## config.mk

```make
export PLATFORM = ihp-sg13g2
export DESIGN_NAME = am_handler_dispatch
export DESIGN_NICKNAME = d
export VERILOG_FILES = /design/src/rtl/am_handler_pkg.sv /design/src/rtl/am_out_stage.sv /design/src/rtl/am_handler_dispatch.sv
export SDC_FILE = /design/constraint.sdc
export NUM_CORES = 1
export LEC_CHECK = 0
export CAP_MARGIN = 20
export CORE_ASPECT_RATIO = 0.9
export CORE_MARGIN = 20
export CORE_UTILIZATION = 40
export CTS_BUF_LIST = sg13g2_buf_4 sg13g2_buf_8
export CTS_CLUSTER_DIAMETER = 100
export DETAILED_ROUTE_END_ITERATION = 12
export DONT_BUFFER_PORTS = 1
export PLACE_DENSITY = 0.61
export SLEW_MARGIN = 20
export SYNTH_ARGS = -nofsm -noshare
export SYNTH_HDL_FRONTEND = slang
export SYNTH_SLANG_ARGS = --single-unit
```

## constraint.sdc

```tcl
create_clock -name clock -period 2.9 [get_ports clock]
set_clock_uncertainty 0.15 [all_clocks]
set_input_delay 0.58 -clock clock [delete_from_list [all_inputs] [get_ports clock]]
set_output_delay 0.58 -clock clock [all_outputs]
set_load 0.02 [all_outputs]
```

## src/rtl/am_handler_pkg.sv

```systemverilog
// am_handler_pkg: header field positions and dispatcher FSM states shared by the GAScore handler dispatch path
package am_handler_pkg;
   localparam int HDR_DEST_HI    = 39;
   localparam int HDR_DEST_LO    = 24;
   localparam int HDR_HANDLER_HI = 59;
   localparam int HDR_HANDLER_LO = 56;
   typedef enum logic [1:0] {HEADER, FWD, EMPTY, DROP} state_t;
endpackage

```

## src/rtl/am_out_stage.sv

```systemverilog
// am_out_stage: single-entry registered output stage with one-hot per-port valid decode
module am_out_stage
   import am_handler_pkg::*;
#(
   parameter int NUM_KERNELS  = 2,
   parameter int DATA_WIDTH   = 64,
   parameter int KERNEL_WIDTH = 1
) (
   input  logic                    clock,
   input  logic                    reset_n,
   input  logic                    load,
   input  logic [DATA_WIDTH-1:0]   ld_data,
   input  logic                    ld_last,
   input  logic [3:0]              ld_handler,
   input  logic [KERNEL_WIDTH-1:0] ld_sel,
   input  logic [NUM_KERNELS-1:0]  m_axis_tready,
   output logic [DATA_WIDTH-1:0]   m_axis_tdata,
   output logic                    m_axis_tlast,
   output logic [3:0]              m_axis_handler,
   output logic [NUM_KERNELS-1:0]  m_axis_tvalid,
   output logic                    load_ok,
   output logic                    pop
);
   localparam int PW = 1 << KERNEL_WIDTH;
   logic [DATA_WIDTH-1:0]   data_q, data_d;
   logic                    last_q, last_d, valid_q, valid_d;
   logic [3:0]              handler_q, handler_d;
   logic [KERNEL_WIDTH-1:0] sel_q, sel_d;
   logic [PW-1:0]           rdy_ext;
   assign rdy_ext        = PW'(m_axis_tready);
   assign pop            = valid_q & rdy_ext[sel_q];
   assign load_ok        = !valid_q | rdy_ext[sel_q];
   assign m_axis_tdata   = data_q;
   assign m_axis_tlast   = last_q;
   assign m_axis_handler = handler_q;
   // Load replaces the held beat; otherwise it stays until its port accepts it
   always_comb begin
      data_d    = load ? ld_data : data_q;
      last_d    = load ? ld_last : last_q;
      handler_d = load ? ld_handler : handler_q;
      sel_d     = load ? ld_sel : sel_q;
      valid_d   = load | (valid_q & !rdy_ext[sel_q]);
   end
   // Stage registers
   always_ff @(posedge clock or negedge reset_n) begin
      if (!reset_n) begin
         data_q    <= '0;
         last_q    <= 1'b0;
         handler_q <= '0;
         sel_q     <= '0;
         valid_q   <= 1'b0;
      end else begin
         data_q    <= data_d;
         last_q    <= last_d;
         handler_q <= handler_d;
         sel_q     <= sel_d;
         valid_q   <= valid_d;
      end
   end
   // Only the selected port sees valid
   always_comb begin
      m_axis_tvalid = '0;
      for (int k = 0; k < NUM_KERNELS; k++) m_axis_tvalid[k] = valid_q && (sel_q == KERNEL_WIDTH'(k));
   end
endmodule

```

## src/rtl/am_handler_dispatch.sv

```systemverilog
// am_handler_dispatch: decodes the AM header, routes payload to a kernel port, drops out-of-range packets
module am_handler_dispatch
   import am_handler_pkg::*;
#(
   parameter int NUM_KERNELS = 2,
   parameter int DATA_WIDTH  = 64
) (
   input  logic                   clock,
   input  logic                   reset_n,
   input  logic [15:0]            address_offset,
   input  logic [DATA_WIDTH-1:0]  s_axis_tdata,
   input  logic                   s_axis_tlast,
   input  logic                   s_axis_tvalid,
   output logic                   s_axis_tready,
   output logic [DATA_WIDTH-1:0]  m_axis_tdata,
   output logic                   m_axis_tlast,
   output logic [3:0]             m_axis_handler,
   output logic [NUM_KERNELS-1:0] m_axis_tvalid,
   input  logic [NUM_KERNELS-1:0] m_axis_tready,
   output logic [15:0]            drop_count,
   output logic [15:0]            pkt_count
);
   localparam int KERNEL_WIDTH = (NUM_KERNELS == 1) ? 1 : $clog2(NUM_KERNELS);
   state_t                  state_q, state_d;
   logic [KERNEL_WIDTH-1:0] idx_q, idx_d;
   logic [3:0]              handler_q, handler_d;
   logic [15:0]             drop_q, drop_d, pkt_q, pkt_d, dest_off;
   logic                    in_rdy, load, ld_last, load_ok, pop, in_range;
   logic [DATA_WIDTH-1:0]   ld_data;
   assign dest_off      = s_axis_tdata[HDR_DEST_HI:HDR_DEST_LO] - address_offset;
   assign in_range      = dest_off < 16'(NUM_KERNELS);
   assign s_axis_tready = in_rdy & reset_n;
   assign drop_count    = drop_q;
   assign pkt_count     = pkt_q;
   // Packet FSM: header decode, payload forwarding, synthesised tail, discard
   always_comb begin
      state_d   = state_q;
      idx_d     = idx_q;
      handler_d = handler_q;
      drop_d    = drop_q;
      in_rdy    = 1'b0;
      load      = 1'b0;
      ld_data   = s_axis_tdata;
      ld_last   = s_axis_tlast;
      case (state_q)
         HEADER: begin
            in_rdy = 1'b1;
            if (s_axis_tvalid) begin
               handler_d = s_axis_tdata[HDR_HANDLER_HI:HDR_HANDLER_LO];
               idx_d     = dest_off[KERNEL_WIDTH-1:0];
               if (!in_range) begin
                  drop_d  = (drop_q == 16'hFFFF) ? drop_q : drop_q + 16'd1;
                  state_d = s_axis_tlast ? HEADER : DROP;
               end else begin
                  state_d = s_axis_tlast ? EMPTY : FWD;
               end
            end
         end
         FWD: begin
            in_rdy = load_ok;
            load   = s_axis_tvalid & load_ok;
            if (load && s_axis_tlast) state_d = HEADER;
         end
         EMPTY: begin
            load    = load_ok;
            ld_data = '0;
            ld_last = 1'b1;
            if (load_ok) state_d = HEADER;
         end
         default: begin
            in_rdy = 1'b1;
            if (s_axis_tvalid && s_axis_tlast) state_d = HEADER;
         end
      endcase
      pkt_d = (pop && m_axis_tlast) ? pkt_q + 16'd1 : pkt_q;
   end
   // FSM, latched header fields and counters
   always_ff @(posedge clock or negedge reset_n) begin
      if (!reset_n) begin
         state_q   <= HEADER;
         idx_q     <= '0;
         handler_q <= '0;
         drop_q    <= '0;
         pkt_q     <= '0;
      end else begin
         state_q   <= state_d;
         idx_q     <= idx_d;
         handler_q <= handler_d;
         drop_q    <= drop_d;
         pkt_q     <= pkt_d;
      end
   end
   am_out_stage #(
      .NUM_KERNELS (NUM_KERNELS),
      .DATA_WIDTH  (DATA_WIDTH),
      .KERNEL_WIDTH(KERNEL_WIDTH)
   ) u_out (
      .clock         (clock),
      .reset_n       (reset_n),
      .load          (load),
      .ld_data       (ld_data),
      .ld_last       (ld_last),
      .ld_handler    (handler_q),
      .ld_sel        (idx_q),
      .m_axis_tready (m_axis_tready),
      .m_axis_tdata  (m_axis_tdata),
      .m_axis_tlast  (m_axis_tlast),
      .m_axis_handler(m_axis_handler),
      .m_axis_tvalid (m_axis_tvalid),
      .load_ok       (load_ok),
      .pop           (pop)
   );
endmodule
```

==> results.json, run 1 <==
{
  "status": "complete, but fails checks",
  "violations": "max-fanout violations",
  "antenna_left": 0,
  "fill_cells": 1409,
  "tightestPinTransition_ns": 0.441,
  "synth-seq-cells": 110,
  "synth-main-ff-cell": "dfrbpq_1",
  "powerDensity_mw_per_mm2": 488,
  "p_leak_nw": 895,
  "synth_top_area_frac": 0.547,
  "grt_pass1_wl_mm": 31.0,
  "synthTopCellsByArea": "dfrbpq_1 55%, a22oi_1 7.7%, inv_1 4.9%, xnor2_1 4.1%, mux2_1 2.9%",
  "layout-drive-gt1-share": 0.0412,
  "rsz0062_at_grt": "no",
  "worst_setup_path_end_kind": "flop",
  "cts_buffer_depth": 2,
  "taps": 0,
  "postRouteWirelength_mm": 20.7,
  "syn-mean-instance-area_sq_um": 17.4,
  "final_nets": 668,
  "synth_area_leader_cell": "dfrbpq_1",
  "ios": 190,
  "gr-total-overflow": 0,
  "path_max_fanout": 8,
  "yosysMostFrequentCell": "dfrbpq_1",
  "clock-sinks": 110,
  "cts_max_level": 4,
  "vdd_drop_max_v": 0.00701,
  "worst_ep_required_time_ns": 2.85,
  "cts_resized": 0,
  "place.port_buffers": 0,
  "grt_pass1_vias": 4154,
  "ys_top_cells_by_count": "110 x dfrbpq_1, 88 x inv_1, 70 x a22oi_1, 38 x nand2_1, 28 x xnor2_1",
  "syn_nets": 652,
  "wl_metal2_mm": 10.8,
  "dp_cells": 563,
  "synth_area_sq_mm": 0.00985,
  "finalSetupViolCount": 0,
  "ys_seq_area_frac": 0.547,
  "stdcell_count": 582,
  "fin_crit_sh": 0.874,
  "drv_cap": 0,
  "die_h_microns": 189,
  "netlist_instances": 566,
  "core_area_sq_mm": 0.0237,
  "drv_fanout": 1,
  "drtIter0Drc": 264,
  "cts_tree": "built",
  "relSlewSlack": 0.824,
  "slew_violations": 0,
  "hp-class": "reg2reg",
  "cts_made_buffers": 17,
  "grt_max_degree": 112,
  "antenna_cells": 0,
  "clk-insertion-delay-late_ns": 0.24,
  "cts_setup_buffers": 0,
  "area_growth_pct": 3.72,
  "wl_per_cell_microns": 35.6,
  "fp-row-count": 38,
  "layout_min_cycle_time_ns": 2.53,
  "clock.fmax_ghz": 0.395,
  "first_pass_iters": 4,
  "antenna_found_initial": 0,
  "dr_wl_metal4_microns": 403,
  "holdPathStages": 2,
  "drcViolationCount": 0,
  "synth_warnings": 1,
  "power_mw": 4.98,
  "setup_tns_ns": 0,
  "holdBufCountCts": 0,
  "cp-start-kind": "input pin",
  "path_class": "in2reg",
  "ys_types": 32,
  "initial_core_util": 0.415,
  "fp.dieW_microns": 205,
  "r2r_cells": 10,
  "arrival_ns": 2.48,
  "gp_congestion": 0.572,
  "wl_metal3_mm": 9.56,
  "vias": 4044,
  "grt_util_all_layers": 0.0715,
  "clk_pin_slew_ns": 0.04,
  "finalHoldViolCount": 0,
  "dp_hpwl_mm": 16.4,
  "ctsRootBufferMaster": "buf_8",
  "die_area_sq_mm": 0.0388,
  "viasPerCell": 6.95
}
==> report_power, final <==
group / total [mW] / switching, mW / internal [mW]
Sequential: 3.43 / 0.593 / 2.83
Combinational: 0.769 / 0.411 / 0.358
Clock: 0.787 / 0.357 / 0.430
Total: 4.98 / 1.36 / 3.62
==> final cells by class <==
class                           count  area, sq um  area share
Inverter                           88          479      0.0469
Multi-Input combinational cell    340         3730       0.365
Clock inverter                      2         10.9     0.00107
Timing Repair Buffer               25          209      0.0204
Clock buffer                       17          401      0.0392
Sequential cell                   110         5390       0.527
==> cell families after synthesis <==
logic type                share of synthesized area
AOI/OAI and AO/OA                             0.132
and+or+nand+nor                               0.158
DFF                                           0.547
muxes                                        0.0295
buffers and inverters                        0.0744
xor gates and xnor gates                     0.0590
==> critical path, cell delays in order <==
cell      delay [ns]
nor2b_1         0.15
a221oi_1        0.14
nand3b_1        0.29
and4_1          0.19
nor2_1          0.13
xnor2_1         0.12
nand4_1         0.15
nor4_2          0.33
buf_2           0.20
or3_1           0.11
xnor2_1         0.09
==> flip-flops by register name, indices dropped and copies added (netlist names) <==
register,flops
pkt_count,16
idx_q,1
u_out.valid_q,1
u_out.m_axis_tlast,1
state_q,2
handler_q,4
drop_count,16
u_out.sel_q,1
u_out.m_axis_tdata,64
u_out.m_axis_handler,4
==> final timing paths <==
kind	start	end	slack, ns
worst max-delay path	address_offset[0]	drop_count[5]	0.37
worst min-delay path	idx_q	idx_q	0.14
worst max register to register	drop_count[0]	drop_count[5]	0.52
worst min register to register	idx_q	idx_q	0.14
max in group asynchronous	reset_n	pkt_count[4]	2.21
min in group asynchronous	reset_n	u_out.m_axis_tdata[9]	0.31
==> through the flow <==
step	hold slack [ns]	utilization	area, sq um	setup slack, ns
4_1_cts	0.141	0.431	10200	0.386
3_5_place_dp	0.129	0.413	9810	0.125
2_1_floorplan	0.112	-	9850	0.488
6_report	0.139	0.431	10200	0.365
3_3_place_gp	0.128	0.413	9810	0.209
5_1_grt	0.154	0.431	10200	0.211
==> layout by cell type (no fill, tap or decap), types with 6 or more instances in the layout <==
master	netlist	routed
a21o_1	9	9
and4_1	6	6
mux2_1	16	16
a221oi_1	9	9
nand4_1	6	6
and3_1	7	7
a21oi_1	10	10
o21ai_1	21	21
buf_1	22	21
nor3_1	9	9
nand3b_1	6	6
xnor2_1	28	28
inv_1	88	90
dfrbpq_1	110	110
nor2b_1	9	9
a22oi_1	70	70
nand2b_1	22	22
nor2_1	17	17
nand2_1	38	38
nand3_1	17	17
buf_8	2	18
xor2_1	12	12
or3_1	6	6
==> layer usage <==
| metal | GRT usage | share of wire | up-vias |
|---|---|---|---|
| Metal3 | 0.120 | 0.46 | 65 |
| Metal1 | - | - | 2049 |
| Metal4 | 0 | 0.019 | 0 |
| Metal5 | 0 | 0 | - |
| Metal2 | 0.172 | 0.52 | 1930 |
Note: power is estimated with default switching activity, not from simulation.
==> run 2, diff against run 1 <==
--- a/config.mk
+++ b/config.mk
@@ -17,4 +17,5 @@
 export SLEW_MARGIN = 20
 export SYNTH_ARGS = -nofsm -noshare
 export SYNTH_HDL_FRONTEND = slang
+export SYNTH_HIERARCHICAL = 1
 export SYNTH_SLANG_ARGS = --single-unit
==> results.json, run 2 <==
{
  "layout_common_cells": "110 x dfrbpq_1, 77 x mux2_1, 73 x and2_1",
  "place.port_buffers": 0,
  "postRouteWirelength_mm": 22.1,
  "ctsRootBufferMaster": "buf_8",
  "cts_tree": "built",
  "cts_made_buffers": 17,
  "cp_common_cell": "o21ai_1",
  "fp.dieW_microns": 214,
  "synth_comb_area_leader": "simple AND/OR/NAND/NOR gates",
  "dp_cells": 580,
  "path_class": "in2reg",
  "core_area_sq_mm": 0.0263,
  "synth_compound_area_frac": 0.0496,
  "synth_top_area_frac": 0.493,
  "drcViolationCount": 0,
  "cts_max_level": 4,
  "status": "complete, but fails checks",
  "synth_warnings": 4,
  "gp_congestion": 0.575,
  "combPwrFrac": 0.186,
  "cts_resized": 0,
  "vias": 4058,
  "syn-mean-instance-area_sq_um": 18.8,
  "hp-class": "reg2reg",
  "gr-total-overflow": 0,
  "synthTopCellsByArea": "dfrbpq_1 49%, mux2_1 13%, and2_1 6.1%, buf_16 3.3%, xor2_1 3.2%",
  "taps": 0,
  "wl_per_cell_microns": 36.9,
  "first_pass_iters": 4,
  "vdd_drop_max_v": 0.00356,
  "antenna_cells": 0,
  "clk_pin_slew_ns": 0.04,
  "r2r_start": "u_out/sel_q",
  "rsz0062_at_grt": "no",
  "stdcell_count": 599,
  "r2r_cells": 12,
  "p_leak_nw": 1020,
  "synthXorXnorAreaFrac": 0.0610,
  "drv_fanout": 1,
  "ys_types": 35,
  "synth_area_sq_mm": 0.0109,
  "worst_ep_required_time_ns": 2.85,
  "synth-seq-cells": 110,
  "design_area_sq_mm": 0.0110,
  "layout-drive-gt1-share": 0.0501,
  "slew_violations": 0,
  "switching_power_mw": 1.39,
  "clock.fmax_ghz": 0.394,
  "cts_setup_buffers": 0,
  "dp_hpwl_mm": 17.5,
  "hold_end": "idx_q",
  "synth_area_leader_cell": "dfrbpq_1",
  "die_area_sq_mm": 0.0422,
  "r2r_slack_ns": 0.56,
  "area_growth_pct": 0.613,
  "worst_setup_path_end_kind": "flop",
  "grt_max_degree": 112,
  "clk-insertion-delay-late_ns": 0.23,
  "clkPwrFrac": 0.149,
  "drv_cap": 0,
  "grt_util_all_layers": 0.0689,
  "placed_area_sq_mm": 0.0106,
  "violations": "max-fanout violations",
  "holdPathStages": 2,
  "relSlewSlack": 0.832,
  "tightestPinTransition_ns": 0.420,
  "worstReg2RegEnd": "pkt_count[15]",
  "antenna_found_initial": 0,
  "grt_pass1_wl_mm": 32.2,
  "crit_path_cell_trace": "nor2b_2 > a21oi_1 > o21ai_1 > nand2_1 > o21ai_1 > nand4_1 > nor4_1 > nor4_2 > buf_2 > nor3_1 > xor2_1",
  "fin_crit_sh": 0.875,
  "cts_buffer_depth": 2,
  "finalSetupViolCount": 0,
  "slowest_delay_ns": 0.35,
  "clock-sinks": 110,
  "layout_commonest_cell": "dfrbpq_1",
  "cp-start-kind": "input pin",
  "die_h_microns": 197,
  "p_int_mw": 3.92,
  "switching_share": 0.261,
  "drtIter0Drc": 145,
  "arrival_ns": 2.49,
  "utilization": 0.419,
  "finalHoldViolCount": 0,
  "seq_power_share": 0.666,
  "yosysMostFrequentCell": "dfrbpq_1",
  "fill_cells": 1555,
  "synth-main-ff-cell": "dfrbpq_1",
  "grt_pass1_vias": 4261,
  "ios": 190,
  "viasPerCell": 6.77,
  "ys_seq_area_frac": 0.493,
  "hp-start": "idx_q",
  "final_nets": 685,
  "path_max_fanout": 6,
  "synthSimpleGateAreaFrac": 0.205,
  "powerDensity_mw_per_mm2": 482,
  "antenna_left": 0,
  "fp-row-count": 40,
  "ys_top_cells_by_count": "110 x dfrbpq_1, 77 x mux2_1, 73 x and2_1, 29 x nor2_1, 27 x o21ai_1",
  "setup_tns_ns": 0,
  "initial_core_util": 0.416,
  "synth_mux_area_frac": 0.130,
  "syn_nets": 667,
  "layout_min_cycle_time_ns": 2.54,
  "largest_reg_flops": 64,
  "holdBufCountCts": 0,
  "netlist_instances": 581,
  "cp_slowest_cell": "nor4_1"
}
==> run 2: worst max path at each step <==
stage                           start        endpoint  slack (ns)  depth (start not counted)
finish              address_offset[0]  drop_count[11]        0.36                         11
global route        address_offset[0]  drop_count[11]        0.22                         11
CTS                 address_offset[0]  drop_count[11]        0.43                         11
detailed placement  address_offset[0]  drop_count[11]        0.18                         11
global placement    address_offset[0]  drop_count[14]        0.25                         10
floorplan            m_axis_tready[0]   pkt_count[15]        0.48                         12
==> run 2: critical path, delay by kind of cell <==
family                 cells  cell delay (ns)
AND/OR/NAND/NOR            6             1.08
AO/OA/AOI/OAI              3             0.54
XOR/XNOR                   1             0.14
buffers and inverters      1             0.14
==> run 2: area by class of cell <==
| class | instances | area [sq um] | share of cell area |
|---|---|---|---|
| clock buffer | 17 | 401 | 0.0364 |
| multi-input combinational | 419 | 4870 | 0.442 |
| timing repair buffer | 28 | 212 | 0.0193 |
| inverter | 23 | 125 | 0.0114 |
| clock inverter | 2 | 10.9 | 0.000989 |
| sequential | 110 | 5390 | 0.490 |
==> run 2: cells by family (layout without fill, tap and decap cells) <==
| kind of cell | after synthesis | after routing |
|---|---|---|
| DFF | 110 | 110 |
| buffers and inverters | 52 | 70 |
| muxes | 78 | 78 |
| AOI/OAI and AO/OA | 55 | 55 |
| and+or+nand+nor | 240 | 240 |
| xor gates and xnor gates | 46 | 46 |
==> run 2: power groups by stage <==
stage	registers [mW]	clock network [mW]	logic [mW]
global route	3.61	0.860	1.08
floorplan	3.39	0	1.03
finish	3.53	0.789	0.987
detailed placement	3.57	0	1.01
global placement	3.58	0	0.971
CTS	3.56	0.812	0.990
==> run 2: metrics by stage <==
step	hold WS, ns	worst slack, ns	total power [mW]
final	0.150	0.361	5.31
after global placement	0.138	0.247	4.55
after global routing	0.173	0.220	5.54
after detailed placement	0.135	0.183	4.58
after floorplan	0.112	0.477	4.42
after CTS	0.154	0.431	5.37
==> run 2: per-layer routing <==
layer	global-route usage	up-vias	wire (microns)
Metal1	-	2096	-
Metal2	0.154	1899	10800
Metal3	0.124	63	11000
Metal5	0	-	0
Metal4	0	0	348
==> run 3, diff against run 2 <==
--- a/config.mk
+++ b/config.mk
@@ -13,6 +13,7 @@
 export CTS_CLUSTER_DIAMETER = 100
 export DETAILED_ROUTE_END_ITERATION = 12
 export DONT_BUFFER_PORTS = 1
+export MAX_ROUTING_LAYER = Metal4
 export PLACE_DENSITY = 0.61
 export SLEW_MARGIN = 20
 export SYNTH_ARGS = -nofsm -noshare
==> results.json, run 3 (synthesis results as in run 2) <==
{
  "die_h_microns": 197,
  "cts_made_buffers": 17,
  "wl_metal3_mm": 11.0,
  "drv_fanout": 1,
  "stdcell_count": 599,
  "gp_congestion": 0.721,
  "p_leak_nw": 1020,
  "finalSetupViolCount": 0,
  "wl_per_cell_microns": 36.8,
  "vias": 4094,
  "taps": 0,
  "antenna_left": 0,
  "drcViolationCount": 0,
  "clk-insertion-delay-late_ns": 0.23,
  "core_area_sq_mm": 0.0263,
  "grt_pass1_wl_mm": 32.2,
  "place.port_buffers": 0,
  "fin_crit_sh": 0.858,
  "worstReg2RegEnd": "pkt_count[15]",
  "layout-drive-gt1-share": 0.0501,
  "antenna_found_initial": 0,
  "largest_reg_flops": 64,
  "cts_buffer_depth": 2,
  "fp.dieW_microns": 214,
  "layout_commonest_cell": "dfrbpq_1",
  "cts_max_level": 4,
  "grt_util_all_layers": 0.0952,
  "rsz0062_at_grt": "no",
  "setup_tns_ns": 0,
  "placed_area_sq_mm": 0.0106,
  "first_pass_iters": 4,
  "slew_violations": 0,
  "status": "complete, but fails checks",
  "clock-sinks": 110,
  "clock.fmax_ghz": 0.402,
  "drtIter0Drc": 153,
  "worst_ep_required_time_ns": 2.85,
  "final_nets": 685,
  "layout_min_cycle_time_ns": 2.49,
  "cts_resized": 0,
  "dr_wl_metal4_microns": 258,
  "powerDensity_mw_per_mm2": 483,
  "tightestPinTransition_ns": 0.409,
  "startpoint": "address_offset[0]",
  "maxUsedRoutingLayer": "Metal4",
  "antenna_cells": 0,
  "r2r_cells": 12,
  "finalHoldViolCount": 0,
  "viasPerCell": 6.83,
  "r2r_slack_ns": 0.57,
  "violations": "max-fanout violations",
  "gr-total-overflow": 0,
  "design_area_sq_mm": 0.0110,
  "hp-class": "reg2reg",
  "layout_common_cells": "110 x dfrbpq_1, 77 x mux2_1, 73 x and2_1",
  "cp-start-kind": "input pin",
  "holdBufCountCts": 0,
  "worst_setup_path_end_kind": "flop",
  "dp_hpwl_mm": 17.5,
  "cts_tree": "built",
  "wl_metal2_mm": 10.8,
  "path_max_fanout": 6,
  "utilization": 0.419,
  "arrival_ns": 2.44,
  "crit_end": "drop_count[11]",
  "r2r_start": "u_out/sel_q",
  "dp_cells": 580,
  "initial_core_util": 0.416,
  "relSlewSlack": 0.837,
  "area_growth_pct": 0.613,
  "grt_pass1_vias": 4271,
  "cts_setup_buffers": 0,
  "die_area_sq_mm": 0.0422,
  "ios": 190,
  "fp-row-count": 40,
  "postRouteWirelength_mm": 22.0,
  "vdd_drop_max_v": 0.00355,
  "clk_pin_slew_ns": 0.04,
  "path_class": "in2reg",
  "drv_cap": 0,
  "ctsRootBufferMaster": "buf_8",
  "grt_max_degree": 112
}
run 3: per-layer routing:
layer / up-vias / GRT usage
Metal5: - / -
Metal3: 73 / 0.124
Metal1: 2096 / -
Metal4: 0 / 0
Metal2: 1925 / 0.154
run 3: layout make-up:
| type | instances | area (sq um) |
|---|---|---|
| inverters | 23 | 125 |
| repair buffers | 28 | 212 |
| multi-input cells | 419 | 4870 |
| fillers | 1555 | 15300 |
| clock inverters | 2 | 10.9 |
| clock buffers | 17 | 401 |
| flip-flops and latches | 110 | 5390 |
run 3: worst min-delay path by stage:
stage / startpoint / to / slack [ns] / cells past startpoint
floorplan: idx_q / idx_q / 0.11 / 2
global placement: idx_q / idx_q / 0.14 / 2
detailed placement: idx_q / idx_q / 0.13 / 2
CTS: idx_q / idx_q / 0.15 / 2
global route: idx_q / idx_q / 0.17 / 2
finish: idx_q / idx_q / 0.16 / 2
run 3: metrics by stage:
stage | power [mW] | hold WS, ns | worst slack (ns)
global placement | 4.55 | 0.138 | 0.247
CTS | 5.37 | 0.154 | 0.431
detailed placement | 4.58 | 0.135 | 0.183
finish | 5.31 | 0.156 | 0.412
global route | 5.54 | 0.173 | 0.220
floorplan | 4.42 | 0.112 | 0.477
run 3: power by group:
group / switching, mW / internal [mW]
Combinational: 0.389 / 0.598
Sequential: 0.640 / 2.89
Clock: 0.359 / 0.430
Total: 1.39 / 3.92
run 3: critical path, stage by stage:
cell and delay (ns):
nor2b_2 0.11, a21oi_1 0.14, o21ai_1 0.26, nand2_1 0.16, o21ai_1 0.13, nand4_1 0.14, nor4_1 0.32, nor4_2 0.18
buf_2 0.14, nor3_1 0.13, xor2_1 0.14
